--- config.mk ---
export PLATFORM = asap7
export DESIGN_NAME = coin_feeder
export DESIGN_NICKNAME = d
export VERILOG_FILES = /design/src/rtl/coin_pkg.sv /design/src/rtl/coin_select.sv /design/src/rtl/coin_feeder.sv
export SDC_FILE = /design/constraint.sdc
export NUM_CORES = 1
export LEC_CHECK = 0
export BUFFER_PORTS_ARGS = -buffer_cell BUFx2_ASAP7_75t_R
export CORE_ASPECT_RATIO = 1.4
export CORE_MARGIN = 2
export CORE_UTILIZATION = 63
export CORNER = TC
export DETAILED_ROUTE_END_ITERATION = 10
export PLACE_DENSITY = 0.92
export SYNTH_ARGS = -nofsm -noshare
export SYNTH_HDL_FRONTEND = slang
export SYNTH_SLANG_ARGS = --single-unit
--- constraint.sdc ---
# times in ps, capacitances in fF
create_clock -name CLK -period 710 [get_ports CLK]
set_input_delay 71 -clock CLK [delete_from_list [all_inputs] [get_ports CLK]]
set_output_delay 71 -clock CLK [all_outputs]
set_load 0.5 [all_outputs]
--- src/rtl/coin_pkg.sv ---
// Shared types and constants for the coin-slot payer: FSM states, strobe
// encodings and default coin values.
package coin_pkg;

   typedef enum logic [2:0] {
      S_IDLE,
      S_SEL,
      S_DRIVE,
      S_GAP,
      S_WAIT,
      S_FIN
   } state_t;

   localparam logic [1:0] COIN_NONE  = 2'b00;
   localparam logic [1:0] COIN_SMALL = 2'b01;
   localparam logic [1:0] COIN_LARGE = 2'b10;

   localparam int DEF_SMALL_VAL = 1;
   localparam int DEF_LARGE_VAL = 2;

endpackage

--- src/rtl/coin_select.sv ---
// Greedy coin chooser: prefer a large coin while it fits, then small coins,
// and fall back to overpaying with a large coin before declaring exhaustion.
module coin_select #(
   parameter int AMT_W     = 4,
   parameter int CNT_W     = 4,
   parameter int LARGE_VAL = coin_pkg::DEF_LARGE_VAL
) (
   input  logic [AMT_W-1:0] rem,
   input  logic [CNT_W-1:0] stock_small,
   input  logic [CNT_W-1:0] stock_large,
   output logic             choose_large,
   output logic             choose_small,
   output logic             exhausted
);

   always_comb begin
      choose_large = 1'b0;
      choose_small = 1'b0;
      exhausted    = 1'b0;
      if (int'(rem) >= LARGE_VAL && stock_large != '0)
         choose_large = 1'b1;
      else if (stock_small != '0)
         choose_small = 1'b1;
      else if (stock_large != '0)
         choose_large = 1'b1;
      else
         exhausted = 1'b1;
   end

endmodule

--- src/rtl/coin_feeder.sv ---
// Payer side of the coin-slot interface: pays AMOUNT from a finite stock one
// strobe at a time, then waits for the ticket and tallies returned change.
module coin_feeder
   import coin_pkg::*;
#(
   parameter int SMALL_VAL = DEF_SMALL_VAL,
   parameter int LARGE_VAL = DEF_LARGE_VAL,
   parameter int AMT_W     = 4,
   parameter int CNT_W     = 4,
   parameter int GAP       = 1,
   parameter int TIMEOUT   = 8
) (
   input  logic             CLK,
   input  logic             RESET_N,
   input  logic             START,
   input  logic [AMT_W-1:0] AMOUNT,
   input  logic [CNT_W-1:0] AVAIL_SMALL,
   input  logic [CNT_W-1:0] AVAIL_LARGE,
   output logic             M0,
   output logic             M1,
   input  logic             T,
   input  logic             C0,
   input  logic             C1,
   output logic             BUSY,
   output logic             DONE,
   output logic             ERR,
   output logic [CNT_W-1:0] SMALL_USED,
   output logic [CNT_W-1:0] LARGE_USED,
   output logic [AMT_W:0]   CHANGE
);

   localparam int GAP_W  = (GAP > 1) ? $clog2(GAP) : 1;
   localparam int WAIT_W = (TIMEOUT > 1) ? $clog2(TIMEOUT) : 1;

   state_t              state;
   logic [AMT_W-1:0]    rem;
   logic [CNT_W-1:0]    stk_small;
   logic [CNT_W-1:0]    stk_large;
   logic [GAP_W-1:0]    gap_cnt;
   logic [WAIT_W-1:0]   wait_cnt;

   logic                sel_large;
   logic                sel_small;
   logic                sel_exhausted;
   logic [AMT_W-1:0]    coin_val;
   logic [AMT_W-1:0]    rem_after;
   logic [AMT_W+1:0]    change_sum;
   logic [AMT_W:0]      change_next;

   coin_select #(
      .AMT_W     (AMT_W),
      .CNT_W     (CNT_W),
      .LARGE_VAL (LARGE_VAL)
   ) u_select (
      .rem          (rem),
      .stock_small  (stk_small),
      .stock_large  (stk_large),
      .choose_large (sel_large),
      .choose_small (sel_small),
      .exhausted    (sel_exhausted)
   );

   // In DRIVE the registered M0 still identifies which coin is going out.
   always_comb begin
      coin_val  = M0 ? AMT_W'(LARGE_VAL) : AMT_W'(SMALL_VAL);
      rem_after = (rem > coin_val) ? rem - coin_val : '0;
   end

   always_comb begin
      change_sum  = {1'b0, CHANGE}
                  + (C0 ? (AMT_W+2)'(SMALL_VAL) : '0)
                  + (C1 ? (AMT_W+2)'(LARGE_VAL) : '0);
      change_next = change_sum[AMT_W+1] ? '1 : change_sum[AMT_W:0];
   end

   always_ff @(posedge CLK or negedge RESET_N) begin
      if (!RESET_N) begin
         state      <= S_IDLE;
         rem        <= '0;
         stk_small  <= '0;
         stk_large  <= '0;
         gap_cnt    <= '0;
         wait_cnt   <= '0;
         M0         <= 1'b0;
         M1         <= 1'b0;
         BUSY       <= 1'b0;
         DONE       <= 1'b0;
         ERR        <= 1'b0;
         SMALL_USED <= '0;
         LARGE_USED <= '0;
         CHANGE     <= '0;
      end else begin
         {M0, M1} <= COIN_NONE;
         DONE     <= 1'b0;
         ERR      <= 1'b0;
         if (state != S_IDLE)
            CHANGE <= change_next;

         case (state)
            S_IDLE: begin
               if (START) begin
                  rem        <= AMOUNT;
                  stk_small  <= AVAIL_SMALL;
                  stk_large  <= AVAIL_LARGE;
                  SMALL_USED <= '0;
                  LARGE_USED <= '0;
                  CHANGE     <= '0;
                  wait_cnt   <= '0;
                  BUSY       <= 1'b1;
                  state      <= (AMOUNT == '0) ? S_WAIT : S_SEL;
               end
            end

            S_FIN: begin
               BUSY  <= 1'b0;
               state <= S_IDLE;
            end

            default: begin
               // A coin whose strobe is already out counts even if T lands on it.
               if (state == S_DRIVE) begin
                  rem <= rem_after;
                  if (M0) begin
                     stk_large  <= stk_large - CNT_W'(1);
                     LARGE_USED <= LARGE_USED + CNT_W'(1);
                  end else begin
                     stk_small  <= stk_small - CNT_W'(1);
                     SMALL_USED <= SMALL_USED + CNT_W'(1);
                  end
               end

               if (T) begin
                  DONE  <= 1'b1;
                  state <= S_FIN;
               end else begin
                  case (state)
                     S_SEL: begin
                        if (sel_exhausted) begin
                           ERR   <= 1'b1;
                           BUSY  <= 1'b0;
                           state <= S_IDLE;
                        end else begin
                           {M0, M1} <= sel_large ? COIN_LARGE :
                                       (sel_small ? COIN_SMALL : COIN_NONE);
                           state    <= S_DRIVE;
                        end
                     end
                     S_DRIVE: begin
                        gap_cnt  <= '0;
                        wait_cnt <= '0;
                        if (GAP > 0)
                           state <= S_GAP;
                        else if (rem_after != '0)
                           state <= S_SEL;
                        else
                           state <= S_WAIT;
                     end
                     S_GAP: begin
                        if (gap_cnt == GAP_W'(GAP - 1)) begin
                           wait_cnt <= '0;
                           state    <= (rem != '0) ? S_SEL : S_WAIT;
                        end else begin
                           gap_cnt <= gap_cnt + GAP_W'(1);
                        end
                     end
                     S_WAIT: begin
                        if (wait_cnt == WAIT_W'(TIMEOUT - 1)) begin
                           ERR   <= 1'b1;
                           BUSY  <= 1'b0;
                           state <= S_IDLE;
                        end else begin
                           wait_cnt <= wait_cnt + WAIT_W'(1);
                        end
                     end
                     default: begin
                        BUSY  <= 1'b0;
                        state <= S_IDLE;
                     end
                  endcase
               end
            end
         endcase
      end
   end

endmodule

==> impl_metrics.yaml, run 1 <==
setup_path:
  rrSetupSlack_ps: 378
  end_kind: "flip-flop"
  slowest_stage: "DFFASRHQNx1"
  required_ps: 745
  cp_cell_sequence: "AND3x2, OR3x1, OA222x2"
  worstPathArrival_ps: 367
  cpPeakStageDelay_ps: 143
  worstSetupPathType: "reg2reg"
  cp_top_family: "flip-flops"
  startpoint_type: "flip-flop"
  path_max_fanout: 28
  worst-path-buf-inv: 0
routing:
  dr.first_iter.drc_count: 81
  dr.max_layer_used: "M5"
  dr_wl_m3_um: 356
  drt-pass1-iter-count: 6
  drt-m2-wl_um: 234
  drc_errors: 0
  ant_nets: 0
  wl_m4_um: 72
  vias_per_cell: 6.86
  drt-wirelength-per-cell_um: 1.84
  wl_um: 682
  num_vias: 2545
power:
  p_leak_uw: 0.0256
  power.density_nw_per_um2: 9200
  peakVddDrop_v: 0.00200
sta:
  timing_worst_slew_pin_value_ps: 190
  hold_viol: 0
  report.final.slew_viol_count: 0
  fin_setup_tns_ps: 0
  skew_ps: 4.76
  rsz0062_at_grt: "false"
  min_period_over_period_pct: 46.8
  finalCriticalPeriod_ps: 332
  max_freq_mhz: 3010
  setup_violations: 0
  max_slew_margin_pct: 40.7
clocking:
  h-tree-depth: 2
  post_cts_resized: 0
  cts-root-buf: "BUFx2"
  numCtsBuffers: 5
  cts_buffer_depth: 2
  clk_pin_slew_worst_paths_ps: 32
  clkLatencyLatePin_ps: 52
  cts_setup_buffers: 0
  cts_tree: "built"
  clock_sinks: 36
  holdBufCountCts: 0
die:
  die-width_um: 10.3
  placementRows: 31
  die_y_um: 12.8
  coreArea_um2: 52.0
  start_util_pct: 66.8
  num_io_pins: 36
  fp.dieArea_um2: 131
finish:
  drive_gt1_share_pct: 31.1
  stdcell_count: 371
  diodes: 0
  final_cell_mix: "BUFx2, DFFASRHQNx1, TIEHIx1, INVx1"
  layout_commonest_cell: "BUFx2"
  final_nets: 328
  nFillCells: 266
  fin_util_pct: 75.6
  area_growth_pct: 13.1
yosys:
  synthAdderAreaFrac_pct: 0.587
  synth_comb_area_leader: "compound AO/OA/AOI/OAI gates"
  synthXorXnorAreaFrac_pct: 0.504
  synth_cell_types: 41
  ys.warnings.count: 1
  synth.avg_cell_area_um2: 0.142
  synthSimpleGateAreaFrac_pct: 22.7
  synth_top_area_cell: "DFFASRHQNx1"
  synthArstFlopShare_pct: 100
  synthCells: 245
  ys_seq_area_share_pct: 39.3
  synth_area_leaders: "DFFASRHQNx1, OA211x2, INVx1"
  synth_area_um2: 34.7
  synthFlopType: "DFFASRHQNx1"
  synth-compound-area-share_pct: 26.5
  synth_seq_cells: 36
  synth_top_area_share_pct: 39.3
hold_path:
  hp-class: "in2reg"
global_routing:
  grt_max_degree: 37
  grt-ovfl-total: 0
  grt_pass1_vias: 2316
  gr-usage-all-layers_pct: 6.34
  grt_pass1_wl_um: 1110
placed_design:
  dp_cells: 364
  dp_hpwl_um: 518
  place_congestion: 0.532
  io_buffers: 35
run:
  drv_cap: 0
outcome:
  status: "completed"
worst reg2reg max path: stages, from the launching register on:
cell,delay [ps]
DFFASRHQNx1,143
AND3x2,98
OR3x1,41
OA222x2,35
per-stage QoR:
stage / area, um^2 / worst slack, ps / hold WS [ps] / power, uW
after CTS: 39.3 / 379 / 34.1 / 361
after detailed placement: 38.7 / 380 / 57.7 / 329
after global routing: 39.3 / 369 / 31.3 / 376
final: 39.3 / 378 / 34.8 / 361
after floorplan: 36.3 / 457 / 49.8 / 319
after global placement: 38.7 / 388 / 57.4 / 325
state kept, by name (all words and copies together) (netlist names):
register,cells
CHANGE,5
LARGE_USED,4
SMALL_USED,4
rem,4
stk_large,4
stk_small,4
state,3
wait_cnt,3
BUSY,1
DONE,1
ERR,1
M0,1
M1,1
cell type report:
class / count / area (um^2) / area share [%]
clock buffers: 7 / 0.642 / 1.63
tie cells: 36 / 1.57 / 4.01
repair buffers: 35 / 2.55 / 6.49
multi-input cells: 161 / 17.5 / 44.5
inverters: 34 / 1.60 / 4.08
flip-flops and latches: 36 / 13.6 / 34.7
well taps: 62 / 1.81 / 4.60
report_power, final:
group / switching [uW] / internal, uW
combinational: 99.2 / 97.4
clock: 18.6 / 14.4
sequential: 42.9 / 88.9
total: 161 / 201
metal layers:
metal  vias up  global-route usage [%]
M7           -                       0
M6           0                       0
M5           0                    1.61
M4          24                    1.82
M3         186                    13.4
M2        1377                    13.7
M1         958                       -
synth_stat cells (2+ instances only):
master and n:
AND2x2 15, AND3x1 12, AND4x1 3, AO21x1 11, AO221x1 2, AO32x1 5
AOI21x1 8, AOI22x1 4, BUFx12f 4, BUFx2 4, BUFx6f 3, DFFASRHQNx1 36
INVx1 32, NAND2x1 9, NAND2x2 2, NOR2x1 9, NOR3x1 2, OA211x2 15
OA21x2 12, OAI21x1 9, OAI22x1 7, OR3x1 13, OR4x1 10
cell families after synthesis:
kind of cell               Yosys count
buffers and inverters               47
DFF                                 36
other                                1
adders and majority gates            1
AOI/OAI and AO/OA                   78
and+or+nand+nor                     81
xor gates and xnor gates             1
path summary, 6_finish.rpt:
check,start,end,cells past startpoint
min in group asynchronous,RESET_N,stk_small[2]$_DFFE_PN0P_,1
max in group asynchronous,RESET_N,state[0]$_DFFE_PN0P_,1
worst min register to register,stk_large[2]$_DFFE_PN0P_,stk_large[2]$_DFFE_PN0P_,1
worst max-delay path,state[1]$_DFFE_PN0P_,CHANGE[2]$_DFF_PN0_,3
worst max register to register,state[1]$_DFFE_PN0P_,CHANGE[2]$_DFF_PN0_,3
worst min-delay path,AVAIL_LARGE[3],stk_large[3]$_DFFE_PN0P_,3
Note: power is estimated with default switching activity, not from simulation.
==> run 2: changes to the inputs <==
--- a/config.mk
+++ b/config.mk
@@ -5,13 +5,14 @@
 export SDC_FILE = /design/constraint.sdc
 export NUM_CORES = 1
 export LEC_CHECK = 0
+export ABC_AREA = 1
 export BUFFER_PORTS_ARGS = -buffer_cell BUFx2_ASAP7_75t_R
 export CORE_ASPECT_RATIO = 1.4
 export CORE_MARGIN = 2
-export CORE_UTILIZATION = 63
+export CORE_UTILIZATION = 59
 export CORNER = TC
 export DETAILED_ROUTE_END_ITERATION = 10
-export PLACE_DENSITY = 0.92
+export PLACE_DENSITY = 0.87
 export SYNTH_ARGS = -nofsm -noshare
 export SYNTH_HDL_FRONTEND = slang
 export SYNTH_SLANG_ARGS = --single-unit
==> constraint.sdc (replaced) <==
# times in ps, capacitances in fF
create_clock -name CLK -period 335 [get_ports CLK]
set_input_delay 33.5 -clock CLK [delete_from_list [all_inputs] [get_ports CLK]]
set_output_delay 33.5 -clock CLK [all_outputs]
set_load 0.5 [all_outputs]
==> impl_metrics.yaml, run 2 <==
yosys:
  synthSimpleGateAreaFrac_pct: 26.2
  synth_area_um2: 36.7
  synth_top_area_cell: "DFFASRHQNx1"
  synthArstFlopShare_pct: 100
  synth_comb_area_leader: "simple AND/OR/NAND/NOR gates"
  synth_cell_types: 30
  synthXorXnorAreaFrac_pct: 4.37
  synthCells: 270
  synth-compound-area-share_pct: 24.5
  ys_seq_area_share_pct: 37.2
  synthFlopType: "DFFASRHQNx1"
  synthAdderAreaFrac_pct: 0.556
  synth_seq_cells: 36
  synth_area_leaders: "DFFASRHQNx1, OAI21x1, NAND2x1"
  synth_top_area_share_pct: 37.2
  synth_top_cells_by_count: "INVx1, DFFASRHQNx1, NAND2x1, OAI21x1, NOR2x1"
  ys.warnings.count: 1
  synth.avg_cell_area_um2: 0.136
  synth.most_common_cell: "INVx1"
placed_design:
  dp_cells: 405
  io_buffers: 35
  place_area_um2: 42.5
  place_congestion: 0.548
  pre_cts_ws_ps: 58.1
  dp_hpwl_um: 539
finish:
  stdcell_count: 419
  nFillCells: 304
  top_register: "CHANGE"
  final_cell_mix: "BUFx2, INVx1, DFFASRHQNx1, TIEHIx1, NAND2x1"
  diodes: 0
  layout_commonest_cell: "BUFx2"
  area_growth_pct: 18.9
  final_nets: 371
  fin_area_um2: 43.6
  largest_reg_flops: 5
  drive_gt1_share_pct: 27.5
setup_path:
  end_kind: "flip-flop"
  worst-path-buf-inv: 1
  cp_cell_sequence: "INVx4, NOR2x2, NAND2x2, NAND2x1, OAI21x1, OAI21x1"
  cpPeakStageDelay_ps: 96
  crit_start: "state[1]$_DFFE_PN0P_"
  slowest_stage: "DFFASRHQNx1"
  cp_common_cell: "OAI21x1"
  worstSetupPathType: "reg2reg"
  path_max_fanout: 15
  cp_top_family: "simple AND/OR/NAND/NOR gates"
  timing.rr.start: "state[1]$_DFFE_PN0P_"
  worstPathArrival_ps: 317
  startpoint_type: "flip-flop"
  required_ps: 371
power:
  p_leak_uw: 0.0279
  switching_share_pct: 48.5
  comb_power_share_pct: 63.2
  switching_power_uw: 418
  peakVddDrop_v: 0.00421
  clkPwrFrac_pct: 8.7
  power.density_nw_per_um2: 19800
  power.internal_uw: 444
  power_uw: 862
  seqPwrFrac_pct: 28.1
routing:
  drt-pass1-iter-count: 3
  wl_um: 664
  ant_nets: 0
  vias_per_cell: 5.94
  drt-wirelength-per-cell_um: 1.58
  num_vias: 2489
  dr.first_iter.drc_count: 41
  drc_errors: 0
global_routing:
  grt-ovfl-total: 0
  grt_pass1_wl_um: 1110
  grt_max_degree: 37
  grt_pass1_vias: 2389
  gr-usage-all-layers_pct: 5.98
clocking:
  clkLatencyLatePin_ps: 54
  h-tree-depth: 2
  post_cts_resized: 0
  clk_pin_slew_worst_paths_ps: 34
  clock_sinks: 36
  cts_tree: "built"
  cts_buffer_depth: 2
  cts_setup_buffers: 0
  numCtsBuffers: 5
  cts-root-buf: "BUFx2"
die:
  die_y_um: 13.3
  die-width_um: 10.7
  placementRows: 33
  coreArea_um2: 58.7
  start_util_pct: 62.5
  fp.dieArea_um2: 142
  num_io_pins: 36
hold_path:
  hp-class: "in2async"
sta:
  timing_worst_slew_pin_value_ps: 159
  finalCriticalPeriod_ps: 281
  max_slew_margin_pct: 50.4
  max_freq_mhz: 3560
  rsz0062_at_grt: "false"
  fin_setup_tns_ps: 0
  skew_ps: 4.44
  hold_viol: 0
  report.final.slew_viol_count: 0
  fin_ws_ps: 54.0
  setup_violations: 0
  min_period_over_period_pct: 83.9
run:
  drv_cap: 0
outcome:
  status: "completed"
==> run 2: repair_timing <==
item / 4_1_cts / 5_1_grt
hold buffers: 5 / 1
hold endpoints to repair: 5 / 1
endpoints found under the setup margin: 0 / 0
==> run 2: final timing paths <==
check | end | slack (ps) | cells past startpoint
setup / recovery | wait_cnt[2]$_DFFE_PN0P_ | 54 | 6
hold / removal | SMALL_USED[2]$_DFFE_PN0P_ | 4 | 1
setup reg to reg | wait_cnt[2]$_DFFE_PN0P_ | 54 | 6
hold reg to reg | CHANGE[2]$_DFF_PN0_ | 61 | 1
max in group asynchronous | state[1]$_DFFE_PN0P_ | 298 | 1
min in group CLK | ERR$_DFF_PN0_ | 11 | 3
==> run 2: cell type report <==
class                   count  area [um^2]  share of cell area [%]
multi-input cells         184         20.4                    46.8
flip-flops and latches     36         13.6                    31.3
repair buffers             45         3.34                    7.65
inverters                  44         2.03                    4.65
well taps                  66         1.92                    4.41
tie cells                  36         1.57                    3.61
clock buffers               7        0.642                    1.47
clock inverters             1       0.0729                   0.167
==> run 2: kinds of logic (layout without fill, tap and decap cells) <==
kind of cell	Yosys count	after routing
compound gates	80	80
fa+ha+maj	1	1
xor+xnor	10	10
buf+inv	49	97
simple gates	93	93
other cells	1	36
flops	36	36
==> run 2: through the flow <==
stage          utilization [%]  hold WS, ps
2_1_floorplan                -         12.3
4_1_cts                   74.2        0.191
5_1_grt                   74.3         3.72
3_3_place_gp              72.4         59.7
3_5_place_dp              72.4         59.4
6_report                  74.3         3.51
==> run 2: power groups by stage <==
stage	Sequential (uW)	Combinational, uW	Clock, uW
after floorplan	242	480	0
after global placement	245	540	0
after detailed placement	246	546	0
after CTS	242	548	76.0
after global routing	246	573	80.9
final	242	545	75.0
==> run 2: per-layer routing <==
layer | wire length, um | track usage [%]
M5 | 17 | 1.60
M3 | 366 | 13.4
M4 | 71 | 2.19
M7 | 0 | 0
M6 | 0 | 0
M2 | 209 | 11.6
==> run 3: changes to the inputs <==
--- a/config.mk
+++ b/config.mk
@@ -9,10 +9,10 @@
 export BUFFER_PORTS_ARGS = -buffer_cell BUFx2_ASAP7_75t_R
 export CORE_ASPECT_RATIO = 1.4
 export CORE_MARGIN = 2
-export CORE_UTILIZATION = 59
+export CORE_UTILIZATION = 53
 export CORNER = TC
 export DETAILED_ROUTE_END_ITERATION = 10
-export PLACE_DENSITY = 0.87
+export PLACE_DENSITY = 0.83
 export SYNTH_ARGS = -nofsm -noshare
 export SYNTH_HDL_FRONTEND = slang
 export SYNTH_SLANG_ARGS = --single-unit
==> constraint.sdc (replaced) <==
# times in ps, capacitances in fF
create_clock -name CLK -period 250 [get_ports CLK]
set_input_delay 25 -clock CLK [delete_from_list [all_inputs] [get_ports CLK]]
set_output_delay 25 -clock CLK [all_outputs]
set_load 0.5 [all_outputs]
==> impl_metrics.yaml, run 3 (same netlist as run 2, synthesis figures left out) <==
setup_path:
  required_ps: 290
  crit_start: "state[0]$_DFFE_PN0P_"
  worstSetupPathType: "reg2reg"
  startpoint_type: "flip-flop"
  timing.rr.start: "state[0]$_DFFE_PN0P_"
  worstPathArrival_ps: 283
  path_max_fanout: 5
  end_kind: "flip-flop"
clocking:
  cts-root-buf: "BUFx2"
  h-tree-depth: 2
  numCtsBuffers: 5
  cts_tree: "built"
  cts_buffer_depth: 2
  clkLatencyLatePin_ps: 55
  clk_pin_slew_worst_paths_ps: 36
  clock_sinks: 36
finish:
  layout_commonest_cell: "BUFx2"
  fin_util_pct: 69.7
  area_growth_pct: 25.1
  final_nets: 394
  final_cell_mix: "BUFx2, INVx1, DFFASRHQNx1, TIEHIx1, NAND2x1"
  drive_gt1_share_pct: 32.4
  diodes: 0
  stdcell_count: 446
  top_register: "CHANGE"
  largest_reg_flops: 5
sta:
  max_freq_mhz: 4110
  min_period_over_period_pct: 97.4
  rsz0062_at_grt: "false"
  report.final.slew_viol_count: 0
  timing_worst_slew_pin_value_ps: 159
  fin_ws_ps: 6.54
  skew_ps: 5.74
  setup_violations: 0
  finalCriticalPeriod_ps: 243
  max_slew_margin_pct: 50.4
  hold_viol: 0
  whs_ps: 2.57
global_routing:
  grt_max_degree: 37
  grt-ovfl-total: 0
  grt_pass1_wl_um: 1150
  grt_pass1_vias: 2470
  gr-usage-all-layers_pct: 5.61
routing:
  drc_errors: 0
  vias_per_cell: 5.86
  dr.first_iter.drc_count: 52
  num_vias: 2612
  drt-pass1-iter-count: 3
  wl_um: 696
  drt-wirelength-per-cell_um: 1.56
  ant_nets: 0
outcome:
  status: "completed"
placed_design:
  place_congestion: 0.535
  io_buffers: 35
  dp_hpwl_um: 559
  pre_cts_ws_ps: 3.01
  dp_cells: 422
die:
  die_y_um: 13.8
  die-width_um: 11.0
  start_util_pct: 55.7
  fp.dieArea_um2: 153
  coreArea_um2: 65.8
  num_io_pins: 36
  placementRows: 35
hold_path:
  hp-class: "in2reg"
  min_from: "AVAIL_SMALL[1]"
power:
  power.density_nw_per_um2: 26800
  peakVddDrop_v: 0.00611
  p_leak_uw: 0.0313
run:
  drv_cap: 0
run 3: cell count changes in the layout (fill, tap and decap cells not counted):
| cell | before | now |
|---|---|---|
| AND3x1 | 2 | 1 |
| AND3x2 | 0 | 1 |
| BUFx2 | 47 | 49 |
| BUFx3 | 4 | 21 |
| BUFx4f | 0 | 2 |
| BUFx6f | 0 | 1 |
| INVx4 | 2 | 3 |
| NAND2x1 | 35 | 34 |
| NAND2x2 | 9 | 10 |
run 3: final timing paths:
check / slack [ps] / endpoint / cells past startpoint
hold reg to reg: 61 / CHANGE[2]$_DFF_PN0_ / 1
setup reg to reg: 7 / state[0]$_DFFE_PN0P_ / 7
hold / removal: 3 / stk_small[1]$_DFFE_PN0P_ / 4
setup / recovery: 7 / state[0]$_DFFE_PN0P_ / 7
min in group asynchronous: 9 / LARGE_USED[2]$_DFFE_PN0P_ / 2
max in group asynchronous: 205 / rem[3]$_DFFE_PN0P_ / 2
run 3: per-layer routing:
layer | wire (um) | GRT usage [%] | share of wire (%) | vias to the layer above
M3 | 387 | 12.5 | 56 | 118
M5 | 21 | 1.45 | 3.0 | 0
M6 | 0 | 0 | 0 | 0
M1 | - | - | - | 1034
M7 | 0 | 0 | 0 | -
M4 | 45 | 1.46 | 6.5 | 27
M2 | 242 | 11.6 | 35 | 1433
run 3: timing repair:
action / CTS / global route
cloned: 0 / 0
pin swaps: 0 / 4
setup buffers: 1 / 6
gates resized for setup: 0 / 3
hold endpoints to repair: 43 / 1
hold buffers: 8 / 1
setup endpoints to repair: 2 / 10
run 3: final cells by class:
type	instances	area [um^2]
inverter	44	2.03
multi-input combinational	184	20.5
timing repair buffer	68	5.42
sequential	36	13.6
fill	343	19.9
tie	36	1.57
clock buffer	6	0.569
clock inverter	2	0.160
tap	70	2.04
run 3: worst max-delay path: stages, from the launching register on:
cell and delay (ps):
DFFASRHQNx1 77, BUFx3 33, NAND2x2 21, NOR2x1 18, BUFx3 24, NAND2x1 23, OAI21x1 15, AOI21x1 15
run 3: power by group:
group	leakage [uW]	switching, uW	internal, uW
Combinational	0.0246	459	355
Clock	0.000827	62.1	40.7
Sequential	0.00588	61.9	250
run 3: per-stage QoR:
stage | TNS, ps | power (uW) | cell area, um^2
after floorplan | -9.05 | 966 | 38.2
after global placement | 0 | 1090 | 43.7
after detailed placement | 0 | 1100 | 43.7
after CTS | 0 | 1210 | 45.2
after global routing | 0 | 1280 | 45.9
final | 0 | 1230 | 45.9
